==> src/rtl/noc_pkg.sv <==
// Shared NoC definitions: default flit geometry, LFSR polynomial, traffic-generator
// FSM states and flit field extraction helpers.
package noc_pkg;

  localparam int unsigned DATA_W_DEF = 32;
  localparam int unsigned DEST_W_DEF = 8;
  localparam logic [15:0] LFSR_POLY  = 16'hB400;

  typedef enum logic [1:0] {
    ST_IDLE,
    ST_SEND,
    ST_GAP,
    ST_DONE
  } tg_state_e;

  function automatic logic [DEST_W_DEF-1:0] pkt_dest(input logic [DATA_W_DEF-1:0] flit);
    return flit[DATA_W_DEF-1 -: DEST_W_DEF];
  endfunction

  function automatic logic [DATA_W_DEF-DEST_W_DEF-1:0] pkt_payload(input logic [DATA_W_DEF-1:0] flit);
    return flit[DATA_W_DEF-DEST_W_DEF-1:0];
  endfunction

endpackage

==> src/rtl/pe_traffic_gen_lfsr16.sv <==
// 16-bit right-shifting Galois LFSR; loads SEED on reset and advances when step is high.
module lfsr16
  import noc_pkg::*;
#(
  parameter logic [15:0] SEED = 16'h0001
) (
  input  logic        clk,
  input  logic        rst_n,
  input  logic        step,
  output logic [15:0] state,
  output logic [15:0] state_nxt
);

  logic [15:0] lfsr_q;
  logic [15:0] lfsr_d;

  // state_nxt is the unconditional successor so callers can pre-compute the next packet
  assign state_nxt = lfsr_q[0] ? ((lfsr_q >> 1) ^ LFSR_POLY) : (lfsr_q >> 1);

  always_comb begin
    lfsr_d = lfsr_q;
    if (step) begin
      lfsr_d = state_nxt;
    end
  end

  always_ff @(posedge clk or negedge rst_n) begin
    if (!rst_n) begin
      lfsr_q <= SEED;
    end else begin
      lfsr_q <= lfsr_d;
    end
  end

  assign state = lfsr_q;

endmodule

==> src/rtl/pe_traffic_gen.sv <==
// NoC processing-element traffic generator (LFSR-addressed packet injector) and
// always-ready sink with receive / misroute counters.
module pe_traffic_gen
  import noc_pkg::*;
#(
  parameter int unsigned ADDRESS   = 0,
  parameter int unsigned NUM_PE    = 16,
  parameter int unsigned DATA_W    = DATA_W_DEF,
  parameter int unsigned DEST_W    = DEST_W_DEF,
  parameter int unsigned PKT_LIMIT = 100,
  parameter int unsigned INJ_GAP   = 0,
  parameter bit          SKIP_SELF = 1'b0,
  parameter logic [15:0] SEED      = 16'hACE1
) (
  input  logic              clk,
  input  logic              rst,
  input  logic              i_start,
  input  logic [DATA_W-1:0] i_data,
  input  logic              i_data_valid,
  output logic              o_data_ready,
  output logic [DATA_W-1:0] o_data,
  output logic              o_data_valid,
  input  logic              i_data_ready,
  output logic              o_done,
  output logic [31:0]       o_tx_count,
  output logic [31:0]       o_rx_count,
  output logic [31:0]       o_rx_err_count
);

  localparam int unsigned NODE_W   = $clog2(NUM_PE);
  localparam int unsigned PAY_W    = DATA_W - DEST_W;
  localparam logic [15:0] SEED_X   = SEED ^ 16'(ADDRESS);
  localparam logic [15:0] SEED_EFF = (SEED_X == 16'h0000) ? 16'h0001 : SEED_X;
  localparam logic [31:0] PAY_BASE = 32'(PKT_LIMIT * ADDRESS);

  tg_state_e         state_q, state_d;
  logic [31:0]       tx_q, tx_d;
  logic [31:0]       seq_q, seq_d;
  logic [31:0]       gap_q, gap_d;
  logic [DATA_W-1:0] data_q, data_d;
  logic [31:0]       rx_q, rx_d;
  logic [31:0]       err_q, err_d;
  logic              lfsr_step;
  logic [15:0]       lfsr_cur;
  logic [15:0]       lfsr_nxt;
  logic              unused_payload;

  lfsr16 #(
    .SEED (SEED_EFF)
  ) u_lfsr (
    .clk       (clk),
    .rst_n     (rst),
    .step      (lfsr_step),
    .state     (lfsr_cur),
    .state_nxt (lfsr_nxt)
  );

  function automatic logic [DATA_W-1:0] build_flit(input logic [15:0] lfsr, input logic [31:0] seq);
    logic [DEST_W-1:0] dest;
    logic [31:0]       pay;
    dest = DEST_W'(lfsr[NODE_W-1:0]);
    if (SKIP_SELF && (dest == DEST_W'(ADDRESS))) begin
      dest[0] = ~dest[0];
    end
    pay = PAY_BASE + seq;
    return {dest, PAY_W'(pay)};
  endfunction

  // o_data is reloaded with the following packet at every transfer, so it is already
  // correct when a GAP ends; a restart rebuilds it because seq returns to zero.
  always_comb begin
    state_d   = state_q;
    tx_d      = tx_q;
    seq_d     = seq_q;
    gap_d     = gap_q;
    data_d    = data_q;
    lfsr_step = 1'b0;
    case (state_q)
      ST_IDLE, ST_DONE: begin
        if (i_start) begin
          tx_d  = '0;
          seq_d = '0;
          if (PKT_LIMIT == 0) begin
            state_d = ST_DONE;
          end else begin
            state_d = ST_SEND;
            data_d  = build_flit(lfsr_cur, '0);
          end
        end
      end
      ST_SEND: begin
        if (i_data_ready) begin
          tx_d      = tx_q + 32'd1;
          seq_d     = seq_q + 32'd1;
          lfsr_step = 1'b1;
          data_d    = build_flit(lfsr_nxt, seq_q + 32'd1);
          if (tx_q + 32'd1 == 32'(PKT_LIMIT)) begin
            state_d = ST_DONE;
          end else if (INJ_GAP > 0) begin
            state_d = ST_GAP;
            gap_d   = '0;
          end
        end
      end
      ST_GAP: begin
        if (gap_q == 32'(INJ_GAP - 1)) begin
          state_d = ST_SEND;
        end else begin
          gap_d = gap_q + 32'd1;
        end
      end
      default: state_d = ST_IDLE;
    endcase
  end

  always_comb begin
    rx_d  = rx_q;
    err_d = err_q;
    if (i_data_valid) begin
      rx_d = rx_q + 32'd1;
      if (i_data[DATA_W-1 -: DEST_W] != DEST_W'(ADDRESS)) begin
        err_d = err_q + 32'd1;
      end
    end
  end

  always_ff @(posedge clk or negedge rst) begin
    if (!rst) begin
      state_q <= ST_IDLE;
      tx_q    <= '0;
      seq_q   <= '0;
      gap_q   <= '0;
      data_q  <= '0;
      rx_q    <= '0;
      err_q   <= '0;
    end else begin
      state_q <= state_d;
      tx_q    <= tx_d;
      seq_q   <= seq_d;
      gap_q   <= gap_d;
      data_q  <= data_d;
      rx_q    <= rx_d;
      err_q   <= err_d;
    end
  end

  assign unused_payload = ^i_data[PAY_W-1:0];

  assign o_data_ready   = 1'b1;
  assign o_data         = data_q;
  assign o_data_valid   = (state_q == ST_SEND);
  assign o_done         = (state_q == ST_DONE);
  assign o_tx_count     = tx_q;
  assign o_rx_count     = rx_q;
  assign o_rx_err_count = err_q;

endmodule

==> config.mk <==
export PLATFORM = asap7
export DESIGN_NAME = pe_traffic_gen
export DESIGN_NICKNAME = d
export VERILOG_FILES = /design/src/rtl/noc_pkg.sv /design/src/rtl/pe_traffic_gen_lfsr16.sv /design/src/rtl/pe_traffic_gen.sv
export SDC_FILE = /design/constraint.sdc
export NUM_CORES = 1
export LEC_CHECK = 0
export ABC_CLOCK_PERIOD_IN_PS = 540
export BUFFER_PORTS_ARGS = -buffer_cell BUFx2_ASAP7_75t_R
export CORE_MARGIN = 1
export CORE_UTILIZATION = 37
export CORNER = BC
export DETAILED_ROUTE_END_ITERATION = 6
export GPL_TIMING_DRIVEN = 1
export SYNTH_ARGS = -nofsm -noshare
export SYNTH_HDL_FRONTEND = slang
export SYNTH_SLANG_ARGS = --single-unit
==> constraint.sdc <==
# times in ps, capacitances in fF
create_clock -name clk -period 540 [get_ports clk]
set_clock_uncertainty 15 [all_clocks]
set_input_delay 81 -clock clk [delete_from_list [all_inputs] [get_ports clk]]
set_output_delay 81 -clock clk [all_outputs]
set_load 2 [all_outputs]
# --- Yosys cells after proc, flatten, opt, wreduce, memory -nomap -nowiden ---
# Cells that the tools add are included.
word_totals:
  reg_bits: 210
  wordCells: 48
  output_inout_bits: 131
classes:
  add_sub_neg: 5
  n_eq_ne: 9
  mux: 16
  n_bitwise: 2
  reduce_logical: 8
op_table:
  columns: ["op", "count"]
  rows:
  - ["32-bit one-hot mux with 2 select lines", 3]
  - ["32-bit by 1-bit adder with 32-bit output (second input constant)", 5]
  - ["32-bit two-way mux", 5]
  - ["32-bit equality test (second input constant)", 1]
  - ["32-bit by 7-bit equality test with 1-bit output (second input constant)", 1]
  - ["16-bit two-way mux", 1]
  - ["2-bit two-way mux", 4]
  - ["8-bit nonzero test", 1]
  - ["2-bit one-hot mux with 3 select lines", 1]
  - ["2-bit equality test (second input constant)", 2]
  - ["2-bit by 1-bit != test with 1-bit output (second input constant)", 2]
  - ["2-bit != test (second input constant)", 2]
  - ["3-bit NOT with 4-bit output", 1]
  - ["2-bit AND reduction", 2]
  - ["4-bit AND reduction", 1]
  - ["3-bit AND reduction", 1]
  - ["2-bit by 1-bit equality test with 1-bit output (second input constant)", 1]
  - ["2-bit logical NOT", 1]
  - ["1-bit two-way mux", 2]
  - ["2-bit nonzero test", 1]
  - ["2-bit OR reduction", 1]
  - ["1-bit NOT", 1]

# --- Logic depth before layout (Yosys ltp) ---
# Gate-level depths: netlist of the first run.
depth:
  word_depth: 5
  mapped_depth: 10
  depth_no_buf: 7

# --- Modules after synthesis ---
# From an unflattened synthesis of the first run, not the netlist that was laid out.
unflattened:
  cells_unflattened: 903
  hier_area_um2: 134.661
by_module_without_submodules:
  columns: ["module", "n_inst", "area_each_um2", "cells_per_inst"]
  rows:
  - ["pe_traffic_gen", 1, 122.793, 818]
  - ["lfsr16", 1, 11.868, 85]

# --- Worst setup path before layout of the first run ---
# Ideal clock, no wire load.
synth_path:
  path_type: "input-to-reg"
  start: "input i_data_valid"
  end: "register rx_q[30] (netlist: o_rx_count[30])"
  path_stages: 8
  path_slack_ps: 199.0
  t_required_ps: 509.7
  t_arrival_ps: 310.7
  cell_sequence: "INVx1 OR5x1 BUFx6f OR5x1 OR5x1 OR5x1 OR5x1 XNOR2x1"
synth_lines:
  columns: ["item", "line", "rtl"]
  rows:
  - ["start, declared", "pe_traffic_gen.sv:19", "input logic i_data_valid,"]
  - ["end signal, assigned", "pe_traffic_gen.sv:142", "rx_q <= rx_d;"]
  - ["end, declared", "pe_traffic_gen.sv:41", "logic [31:0] rx_q, rx_d;"]

# --- Worst setup path in the final report of the first run ---
layout_path:
  start: "register rx_q[0] (netlist: o_rx_count[0])"
  end: "register rx_q[30] (netlist: o_rx_count[30])"
layout_via:
  elab_chain_len: 1
layout_rtl:
  columns: ["item", "line", "rtl"]
  rows:
  - ["32-bit by 1-bit adder with 32-bit output", "pe_traffic_gen.sv:120", "rx_d = rx_q + 32'd1;"]
# No other way between the ends.
# A chain may end at the register's enable or synchronous reset.

==> impl_metrics.env, run 1 <==
export IMPL_outcome="complete, no violations"
export IMPL_critical_path_n_buffers_inverters=0
export IMPL_num_antenna_cells=0
export IMPL_reg2reg_slack_ps=192
export IMPL_synth_yosys_warnings=1
export IMPL_stdcell_area_um2=157
export IMPL_cts_repair_resized=0
export IMPL_finalCoreUtilization_pct=44.6
export IMPL_crit_slowest_cell="OR5x1_ASAP7_75t_R"
export IMPL_timing_critical_path_from_type="flip-flop"
export IMPL_synth_yosys_seq_area_share_pct=50.0
export IMPL_min_delay_start="i_data_valid"
export IMPL_static_leakage_power_uw=0.0766
export IMPL_chipWidth_um=20.9
export IMPL_wl_m4_um=186
export IMPL_timing_rr_end="o_rx_count[30]"
export IMPL_critPathMaxStageDelay_ps=54
export IMPL_placer_s_final_routability_congestion_estimate=0.560
export IMPL_cts_max_path_buffers=2
export IMPL_final_cell_mix="TIEHIx1_ASAP7_75t_R (175), DFFASRHQNx1_ASAP7_75t_R (174), BUFx2_ASAP7_75t_R (140)"
export IMPL_vias=8838
export IMPL_grt_max_degree=87
export IMPL_core_region_area_um2=351
export IMPL_dr_wl_m3_mm=1.20
export IMPL_finalMaxSlewViolations=0
export IMPL_fp_dieH_um=20.9
export IMPL_cts_inserted_buffers=17
export IMPL_m2Wirelength_mm=1.01
export IMPL_wl_per_cell_um=1.90
export IMPL_floorplan_initialDensity_pct=37.6
export IMPL_synthDistinctLibCells=38
export IMPL_path_delay_family="simple AND/OR/NAND/NOR gates"
export IMPL_holdCritPathClass="in -> reg"
export IMPL_io_pins=168
export IMPL_synthToLayoutAreaGrowth_pct=18.8
export IMPL_drv_cap=0
export IMPL_postSynthCellCount=860
export IMPL_post_detail_place_hpwl_mm=1.79
export IMPL_timing_hold_ws_ps=22.7
export IMPL_finalHoldViolCount=0
export IMPL_cts_clk_slew_worst_paths_ps=12
export IMPL_setup_tns_final_ps=0
export IMPL_first_pass_grt_wire_length_mm=4.06
export IMPL_setup_viol=0
export IMPL_worst_hold_path_endpoint="o_rx_count[0]"
export IMPL_rsz0062_at_grt="false"
export IMPL_max_fo_critical_path=9
export IMPL_postSynthRegisterBits=174
export IMPL_path_cells="OR2x2, OR5x1, OR5x1, OR5x1, OR5x1, OR5x1, XNOR2x1"
export IMPL_detailed_place_area_um2=152
export IMPL_detailed_routing_iterations_pass_1=4
export IMPL_cts_htree_levels=4
export IMPL_overall_overflow_remaining_after_global_route=0
export IMPL_setup_crit_path_kind="reg -> reg"
export IMPL_avgSynthCellArea_um2=0.153
export IMPL_timing_slew_headroom_pct=35.3
export IMPL_powerDensity_nw_per_um2=8120
export IMPL_post_cts_setup_buffers=0
export IMPL_worst_r2r_path_depth=7
export IMPL_synthFlopType="DFFASRHQNx1_ASAP7_75t_R"
export IMPL_timing_fmax_mhz=2880
export IMPL_mappedNetlistArea_um2=132
export IMPL_period_utilisation_layout_pct=64.4
export IMPL_power_ir_vdd_worst_mv=2.45
export IMPL_drt_drc_violations_left=0
export IMPL_cp_end_kind="flip-flop"
export IMPL_cp_data_arrival_time_ps=381
export IMPL_synthArstFlopShare_pct=100
export IMPL_tritoncts="built"
export IMPL_layout_cells_most_common="TIEHIx1_ASAP7_75t_R"
export IMPL_slew_at_the_pin_with_the_worst_max_slew_slack_ps=207
export IMPL_drive_above_1_share_pct=32.5
export IMPL_placementRows=69
export IMPL_min_clock_period_post_route_ps=348
export IMPL_insertion_delay_of_the_later_clocked_pin_in_the_worst_skew_pair_ps=64
export IMPL_crit_required_ps=573
export IMPL_ant_nets=0
export IMPL_vias_per_cell=6.73
export IMPL_globalRouteTotalUtil_pct=7.11
export IMPL_clk_root_buffer_cell="BUFx4_ASAP7_75t_R"
export IMPL_dieArea_um2=436
export IMPL_drt_iter0_markers=222
export IMPL_nNetsFinal=1201
export IMPL_most_prevalent_standard_cell_on_the_critical_path="OR5x1_ASAP7_75t_R"
export IMPL_routed_wirelength_mm=2.50
export IMPL_clock_sinks=174
export IMPL_first_global_vias=8260
export IMPL_r2r_start="o_rx_count[0]"
export IMPL_io_buffers=138
export IMPL_hold_path_depth=2
export IMPL_holdBufCountCts=0
[metal layers]
| layer | up-vias | global-route usage (%) | part of all wire (%) |
|---|---|---|---|
| M1 | 3291 | - | - |
| M2 | 5030 | 16.4 | 40 |
| M3 | 404 | 13.8 | 48 |
| M4 | 113 | 2.24 | 7.4 |
| M5 | 0 | 2.52 | 4.1 |
| M6 | 0 | 0 | 0 |
| M7 | - | 0 | 0 |
[synthesized netlist by cell type (2+ instances only)]
master / n / area share [%]
NOR3x1_ASAP7_75t_R: 4 / 0.49
AND2x2_ASAP7_75t_R: 44 / 2.9
OR4x1_ASAP7_75t_R: 45 / 3.5
AO21x1_ASAP7_75t_R: 35 / 2.3
OAI21x1_ASAP7_75t_R: 37 / 3.3
AO32x1_ASAP7_75t_R: 9 / 0.80
OA21x2_ASAP7_75t_R: 31 / 2.4
OR3x4_ASAP7_75t_R: 2 / 0.20
OR2x2_ASAP7_75t_R: 30 / 2.0
NOR2x1_ASAP7_75t_R: 22 / 1.5
BUFx2_ASAP7_75t_R: 34 / 1.9
INVx1_ASAP7_75t_R: 137 / 4.5
AND3x1_ASAP7_75t_R: 9 / 0.60
XOR2x2_ASAP7_75t_R: 18 / 2.2
OA222x2_ASAP7_75t_R: 4 / 0.53
OR4x2_ASAP7_75t_R: 2 / 0.18
DFFASRHQNx1_ASAP7_75t_R: 174 / 50
XNOR2x1_ASAP7_75t_R: 3 / 0.40
AO22x1_ASAP7_75t_R: 6 / 0.60
AO221x1_ASAP7_75t_R: 2 / 0.22
NAND2x1_ASAP7_75t_R: 20 / 1.3
AOI21x1_ASAP7_75t_R: 18 / 1.6
XNOR2x2_ASAP7_75t_R: 73 / 8.9
OR5x1_ASAP7_75t_R: 25 / 2.2
OR3x1_ASAP7_75t_R: 62 / 4.1
NAND3x1_ASAP7_75t_R: 2 / 0.24
[layout make-up]
class | instances | area [um^2]
clock inverter | 4 | 0.321
clock buffer | 26 | 4.69
multi-input combinational | 512 | 57.3
timing repair buffer | 143 | 10.6
tap | 138 | 4.02
tie | 179 | 7.83
inverter | 137 | 5.99
sequential | 174 | 66.0
fill | 1846 | 194
[sequential cells by signal, summed over array words and instances (netlist names)]
| register | flops |
|---|---|
| gap_q | 32 |
| o_data | 4 |
| o_rx_count | 32 |
| o_rx_err_count | 32 |
| o_tx_count | 32 |
| seq_q | 24 |
| state_q | 2 |
| u_lfsr.state | 16 |
[through the flow]
stage | power [uW] | instances | worst slack [ps]
finish | 1270 | 1313 | 192
global route | 1320 | 1313 | 185
CTS | 1290 | 1313 | 193
detailed placement | 865 | 1283 | 160
global placement | 863 | 1283 | 161
floorplan | 768 | 1037 | 199
[worst reg2reg max path: cells and delay by family (launching register included)]
| kind | cells | stage delay, ps |
|---|---|---|
| XOR/XNOR | 1 | 11 |
| AND/OR/NAND/NOR | 6 | 256 |
| flip-flops | 1 | 51 |
[power breakdown]
group | total [uW] | leakage, uW | switching (uW) | internal (uW)
sequential | 528 | 0.0195 | 74.0 | 454
clock | 418 | 0.00456 | 179 | 240
combinational | 326 | 0.0526 | 156 | 170
total | 1270 | 0.0766 | 408 | 864
[kinds of logic after synthesis]
| logic type | after synthesis | synth area share (%) |
|---|---|---|
| other cells | 2 | 0.0663 |
| compound gates | 148 | 12.5 |
| simple gates | 270 | 19.4 |
| buf+inv | 172 | 6.53 |
| xor+xnor | 94 | 11.5 |
| flops | 174 | 50.0 |
[worst max-delay path by stage]
| stage | to | slack (ps) | start | cells past startpoint |
|---|---|---|---|---|
| finish | o_rx_count[30] | 192 | o_rx_count[0] | 7 |
| global route | o_rx_count[30] | 185 | o_rx_count[0] | 7 |
| CTS | o_rx_count[30] | 193 | o_rx_count[0] | 7 |
| floorplan | o_rx_count[30] | 199 | i_data_valid | 8 |
| detailed placement | o_rx_count[30] | 160 | i_data_valid | 8 |
| global placement | o_rx_count[30] | 161 | i_data_valid | 8 |
Power figures use the tool's default switching activity.
==> inputs of run 2 (changes only) <==
ABC_AREA = 1   (was default)
ABC_CLOCK_PERIOD_IN_PS = 305   (was 540)
clock period = 305 ps   (was 540 ps; I/O delays follow)
==> impl_metrics.env, run 2 <==
export IMPL_most_prevalent_standard_cell_on_the_critical_path="NAND2x1_ASAP7_75t_R"
export IMPL_final_cell_mix="INVx1_ASAP7_75t_R (205), TIEHIx1_ASAP7_75t_R (175), DFFASRHQNx1_ASAP7_75t_R (174)"
export IMPL_layoutNonFillerInstCount=1584
export IMPL_critPathMaxStageDelay_ps=54
export IMPL_drive_above_1_share_pct=23.9
export IMPL_crit_slowest_cell="DFFASRHQNx1_ASAP7_75t_R"
export IMPL_numPlacedInstances=1544
export IMPL_setup_tns_final_ps=0
export IMPL_max_fo_critical_path=8
export IMPL_synth_yosys_warnings=1
export IMPL_synthDistinctLibCells=40
export IMPL_synth_most_common_cell="INVx1_ASAP7_75t_R"
export IMPL_power_ir_vdd_worst_mv=4.33
export IMPL_routed_wirelength_mm=3.06
export IMPL_first_global_vias=9624
export IMPL_timing_rr_end="state_q[1]"
export IMPL_globalRouteTotalUtil_pct=7.84
export IMPL_holdCritPathClass="in -> async"
export IMPL_static_leakage_power_uw=0.0888
export IMPL_layout_cells_most_common="INVx1_ASAP7_75t_R"
export IMPL_drt_drc_violations_left=0
export IMPL_detailed_routing_iterations_pass_1=3
export IMPL_num_antenna_cells=0
export IMPL_synth_top_cells_by_count="INVx1_ASAP7_75t_R (205), DFFASRHQNx1_ASAP7_75t_R (174), NOR2x1_ASAP7_75t_R (127)"
export IMPL_post_cts_setup_buffers=0
export IMPL_synthArstFlopShare_pct=100
export IMPL_min_clock_period_post_route_ps=290
export IMPL_r2r_start="o_tx_count[1]"
export IMPL_synthFlopType="DFFASRHQNx1_ASAP7_75t_R"
export IMPL_finalMaxSlewViolations=0
export IMPL_fp_dieH_um=22.0
export IMPL_critical_path_n_buffers_inverters=1
export IMPL_io_buffers=138
export IMPL_nNetsFinal=1462
export IMPL_cts_clk_slew_worst_paths_ps=13
export IMPL_core_region_area_um2=394
export IMPL_crit_required_ps=348
export IMPL_synth_top_area_cell="DFFASRHQNx1_ASAP7_75t_R"
export IMPL_finalHoldViolCount=0
export IMPL_io_pins=168
export IMPL_mappedNetlistArea_um2=148
export IMPL_wl_per_cell_um=1.93
export IMPL_insertion_delay_of_the_later_clocked_pin_in_the_worst_skew_pair_ps=66
export IMPL_chipWidth_um=22.0
export IMPL_postSynthRegisterBits=174
export IMPL_post_detail_place_hpwl_mm=2.29
export IMPL_drt_iter0_markers=184
export IMPL_cts_htree_levels=4
export IMPL_grt_max_degree=58
export IMPL_cp_data_arrival_time_ps=334
export IMPL_setup_crit_path_kind="reg -> reg"
export IMPL_placementRows=73
export IMPL_placer_s_final_routability_congestion_estimate=0.571
export IMPL_worst_r2r_path_depth=13
export IMPL_critical_path_depth=13
export IMPL_cp_end_kind="flip-flop"
export IMPL_avgSynthCellArea_um2=0.137
export IMPL_setup_viol=0
export IMPL_ant_nets=0
export IMPL_powerDensity_nw_per_um2=12600
export IMPL_clock_sinks=174
export IMPL_timing_critical_path_from_type="flip-flop"
export IMPL_cts_max_path_buffers=2
export IMPL_timing_slew_headroom_pct=40.7
export IMPL_postSynthCellCount=1087
export IMPL_clk_root_buffer_cell="BUFx4_ASAP7_75t_R"
export IMPL_path_delay_family="simple AND/OR/NAND/NOR gates"
export IMPL_tritoncts="built"
export IMPL_vias_per_cell=6.50
export IMPL_first_pass_grt_wire_length_mm=4.86
export IMPL_reg2reg_slack_ps=15
export IMPL_path_cells="NOR2x2, NAND2x2, NOR2x1, NAND2x1, INVx1, NAND2x1, NAND2x1, NAND2x1, NOR2x1, NAND2x1, NOR3x1, OAI21x1, AOI21x1"
export IMPL_synthToLayoutAreaGrowth_pct=19.2
export IMPL_drv_cap=0
export IMPL_synth_area_top_cells="DFFASRHQNx1_ASAP7_75t_R (44%), NOR2x1_ASAP7_75t_R (7.5%), XOR2x2_ASAP7_75t_R (7.5%), NAND2x1_ASAP7_75t_R (7.1%), INVx1_ASAP7_75t_R (6.0%)"
export IMPL_outcome="complete, no violations"
export IMPL_dieArea_um2=485
export IMPL_totalPowerFinal_uw=2230
export IMPL_vias=10300
export IMPL_overall_overflow_remaining_after_global_route=0
export IMPL_yosys_top_cell_area_share_pct=44.4
export IMPL_timing_fmax_mhz=3440
export IMPL_slew_at_the_pin_with_the_worst_max_slew_slack_ps=190
export IMPL_cts_inserted_buffers=17
export IMPL_period_utilisation_layout_pct=95.2
export IMPL_synth_yosys_seq_area_share_pct=44.4
export IMPL_floorplan_initialDensity_pct=37.7
export IMPL_rsz0062_at_grt="false"
-- run 2: cell types whose count changed in the layout (fill, tap and decap cells not counted), sizes merged, moves of 20 or more --
cell | before | now
XOR2 | 18 | 70
OR2 | 30 | 3
NOR2 | 22 | 132
INV | 141 | 216
NAND2 | 20 | 125
OR5 | 25 | 4
BUF | 169 | 189
XNOR2 | 76 | 3
AND3 | 9 | 77
OR3 | 65 | 1
OR4 | 47 | 9
-- run 2: per-layer routing --
layer,global-route usage [%],up-vias,wire [um]
M1,-,3962,-
M2,18.2,5799,1250
M3,15.0,448,1470
M4,3.43,81,273
M5,2.02,0,77
M6,0,0,0
M7,0,-,0
-- run 2: worst min-delay path: cells and delay by family --
family | cells | cell delay [ps]
buffers and inverters | 3 | 52
-- run 2: how the worst max path moves through the flow --
stage | endpoint | slack (ps) | startpoint
2_1_floorplan | gap_q[16] | 33 | gap_q[0]
3_3_place_gp | gap_q[2] | 24 | gap_q[1]
3_5_place_dp | state_q[1] | 20 | o_tx_count[1]
4_1_cts | state_q[0] | 16 | o_tx_count[1]
5_1_grt | state_q[1] | 4 | o_tx_count[1]
6_report | state_q[1] | 15 | o_tx_count[1]
-- run 2: power by group --
part,internal (uW),total (uW),switching (uW)
registers,726,804,77.8
clock network,407,759,352
logic,279,668,389
total,1410,2230,818
-- run 2: layout make-up --
class / instances / area [um^2]
well taps: 146 / 4.26
clock inverters: 8 / 1.47
multi-input cells: 677 / 71.3
repair buffers: 165 / 12.5
tie cells: 179 / 7.83
flip-flops and latches: 174 / 66.0
fillers: 2020 / 217
clock buffers: 24 / 4.30
inverters: 211 / 9.32
-- run 2: cell families after synthesis --
kind of cell	share of synthesized area [%]
buffers and inverters	7.47
other	0.0589
AOI/OAI and AO/OA	13.1
and+or+nand+nor	27.0
DFF	44.4
xor gates and xnor gates	7.90
-- run 2: stage by stage --
step | setup slack, ps | cell area (um^2) | hold slack [ps] | utilization, %
finish | 14.7 | 177 | 5.07 | 44.9
global route | 4.02 | 177 | 2.49 | 44.9
floorplan | 32.7 | 156 | 4.96 | -
global placement | 24.3 | 171 | 22.3 | 43.3
CTS | 16.2 | 177 | 5.44 | 44.9
detailed placement | 20.4 | 171 | 22.3 | 43.3
-- run 2: what timing repair did --
item	in CTS	in global routing
endpoints found under the setup margin	0	0
endpoints found under the hold margin	61	0
hold buffers	8	0
gates resized for setup	0	0
==> inputs of run 3 (changes only) <==
PLACE_DENSITY_LB_ADDON = 0.05   (was default)
==> impl_metrics.env, run 3 (synthesis gave the netlist of run 2 again) <==
export IMPL_path_delay_family="simple AND/OR/NAND/NOR gates"
export IMPL_overall_overflow_remaining_after_global_route=0
export IMPL_cts_htree_levels=4
export IMPL_vias=10300
export IMPL_stdcell_area_um2=177
export IMPL_chipWidth_um=22.0
export IMPL_post_detail_place_hpwl_mm=2.41
export IMPL_rsz0062_at_grt="false"
export IMPL_tritoncts="built"
export IMPL_holdCritPathClass="in -> async"
export IMPL_slew_at_the_pin_with_the_worst_max_slew_slack_ps=122
export IMPL_power_combinational_fraction_pct=29.4
export IMPL_grt_max_degree=53
export IMPL_routed_wirelength_mm=3.18
export IMPL_timing_fmax_mhz=3490
export IMPL_crit_required_ps=347
export IMPL_period_utilisation_layout_pct=93.9
export IMPL_timing_slew_headroom_pct=61.8
export IMPL_detailed_routing_iterations_pass_1=4
export IMPL_setup_viol=0
export IMPL_clk_root_buffer_cell="BUFx4_ASAP7_75t_R"
export IMPL_internal_power_uw=1480
export IMPL_seq_power_share_pct=34.8
export IMPL_io_buffers=138
export IMPL_max_fo_critical_path=8
export IMPL_wl_per_cell_um=2.01
export IMPL_synthToLayoutAreaGrowth_pct=19.1
export IMPL_powerDensity_nw_per_um2=13000
export IMPL_clock_sinks=174
export IMPL_worst_setup_slack_before_clock_tree_synthesis_ps=23.1
export IMPL_cp_data_arrival_time_ps=328
export IMPL_first_global_vias=9712
export IMPL_globalRouteTotalUtil_pct=8.13
export IMPL_drive_above_1_share_pct=23.7
export IMPL_min_clock_period_post_route_ps=286
export IMPL_most_prevalent_standard_cell_on_the_critical_path="NAND2x1_ASAP7_75t_R"
export IMPL_cts_inserted_buffers=17
export IMPL_dr_wl_m3_mm=1.54
export IMPL_layout_cells_most_common="INVx1_ASAP7_75t_R"
export IMPL_swShare_pct=35.5
export IMPL_dieArea_um2=485
export IMPL_wl_m4_um=232
export IMPL_placementRows=73
export IMPL_m2Wirelength_mm=1.33
export IMPL_first_pass_grt_wire_length_mm=5.02
export IMPL_netSwitchingPower_uw=817
export IMPL_cts_max_path_buffers=2
export IMPL_clock_power_share_pct=35.8
export IMPL_timing_final_ws_setup_ps=18.7
export IMPL_power_ir_vdd_worst_mv=6.68
export IMPL_setup_tns_final_ps=0
export IMPL_cts_repair_resized=0
export IMPL_ant_nets=0
export IMPL_vias_per_cell=6.51
export IMPL_detailed_place_area_um2=171
export IMPL_fillers=2145
export IMPL_critPathMaxStageDelay_ps=53
export IMPL_static_leakage_power_uw=0.0894
export IMPL_outcome="complete, no violations"
export IMPL_timing_critical_path_from_type="flip-flop"
export IMPL_drt_drc_violations_left=0
export IMPL_drt_iter0_markers=198
export IMPL_finalMaxSlewViolations=0
export IMPL_core_region_area_um2=394
export IMPL_critical_path_n_buffers_inverters=1
export IMPL_fp_dieH_um=22.0
export IMPL_crit_slowest_cell="DFFASRHQNx1_ASAP7_75t_R"
export IMPL_final_cell_mix="INVx1_ASAP7_75t_R (205), TIEHIx1_ASAP7_75t_R (175), DFFASRHQNx1_ASAP7_75t_R (174)"
export IMPL_drv_cap=0
export IMPL_placer_s_final_routability_congestion_estimate=0.554
export IMPL_insertion_delay_of_the_later_clocked_pin_in_the_worst_skew_pair_ps=65
export IMPL_cts_clk_slew_worst_paths_ps=13
export IMPL_io_pins=168
export IMPL_cp_end_kind="flip-flop"
export IMPL_path_cells="NOR2x2, NAND2x2, NOR2x1, NAND2x1, INVx1, NAND2x1, NAND2x1, NAND2x1, NOR2x1, NAND2x1, NOR3x1, OAI21x1, AOI21x1"
export IMPL_nNetsFinal=1460
export IMPL_floorplan_initialDensity_pct=37.7
export IMPL_num_antenna_cells=0
export IMPL_setup_crit_path_kind="reg -> reg"
export IMPL_finalHoldViolCount=0
-- run 3: cell types whose count changed in the layout (fill, tap and decap cells not counted), sizes merged --
cell	delta
INV	+3
BUF	-2
CKINVDC	-3
-- run 3: per-stage QoR --
step | total power [uW] | utilization, % | hold WS, ps | std cells
finish | 2300 | 44.9 | 6.50 | 1582
detailed placement | 1490 | 43.3 | 22.4 | 1544
CTS | 2320 | 44.9 | 4.29 | 1582
global route | 2390 | 44.9 | 4.91 | 1582
floorplan | 1310 | - | 4.96 | 1264
global placement | 1490 | 43.3 | 22.1 | 1544
-- run 3: layout make-up --
type | count | area (um^2) | share of cell area [%]
clock inverters | 8 | 0.758 | 0.429
clock buffers | 24 | 4.94 | 2.80
well taps | 146 | 4.26 | 2.41
multi-input cells | 677 | 71.3 | 40.3
tie cells | 179 | 7.83 | 4.43
inverters | 211 | 9.32 | 5.27
flip-flops and latches | 174 | 66.0 | 37.3
repair buffers | 163 | 12.4 | 7.03
-- run 3: worst paths after layout --
| kind | startpoint | endpoint | slack (ps) | depth (start not counted) |
|---|---|---|---|---|
| max | o_tx_count[1] | state_q[1] | 19 | 13 |
| min | rst | o_rx_err_count[10] | 7 | 4 |
| max reg2reg | o_tx_count[1] | state_q[1] | 19 | 13 |
| min reg2reg | u_lfsr.state[7] | u_lfsr.state[6] | 21 | 1 |
| max in group asynchronous | rst | u_lfsr.state[5] | 200 | 4 |
| min in group clk | i_data_valid | o_rx_count[29] | 9 | 4 |
-- run 3: worst min-delay path: stages --
cell and delay [ps]:
BUFx2_ASAP7_75t_R 10, BUFx2_ASAP7_75t_R 11, BUFx4_ASAP7_75t_R 21, BUFx6f_ASAP7_75t_R 18
-- run 3: timing repair --
| item | in CTS | in global routing |
|---|---|---|
| endpoints found under the hold margin | 34 | 0 |
| setup buffers | 0 | 0 |
| hold buffers | 6 | 0 |
-- run 3: per-layer routing --
metal,vias up,global-route usage [%],share of wire (%)
M3,365,16.1,49
M5,0,2.09,2.3
M6,0,0,0
M7,-,0,0
M2,5887,18.8,42
M1,3959,-,-
M4,80,2.82,7.3
-- run 3: power by group through the flow --
stage	clock [uW]	combinational (uW)	sequential, uW
final	824	675	800
after global routing	869	715	807
after floorplan	0	504	810
after detailed placement	0	680	814
after global placement	0	677	814
after CTS	840	683	801
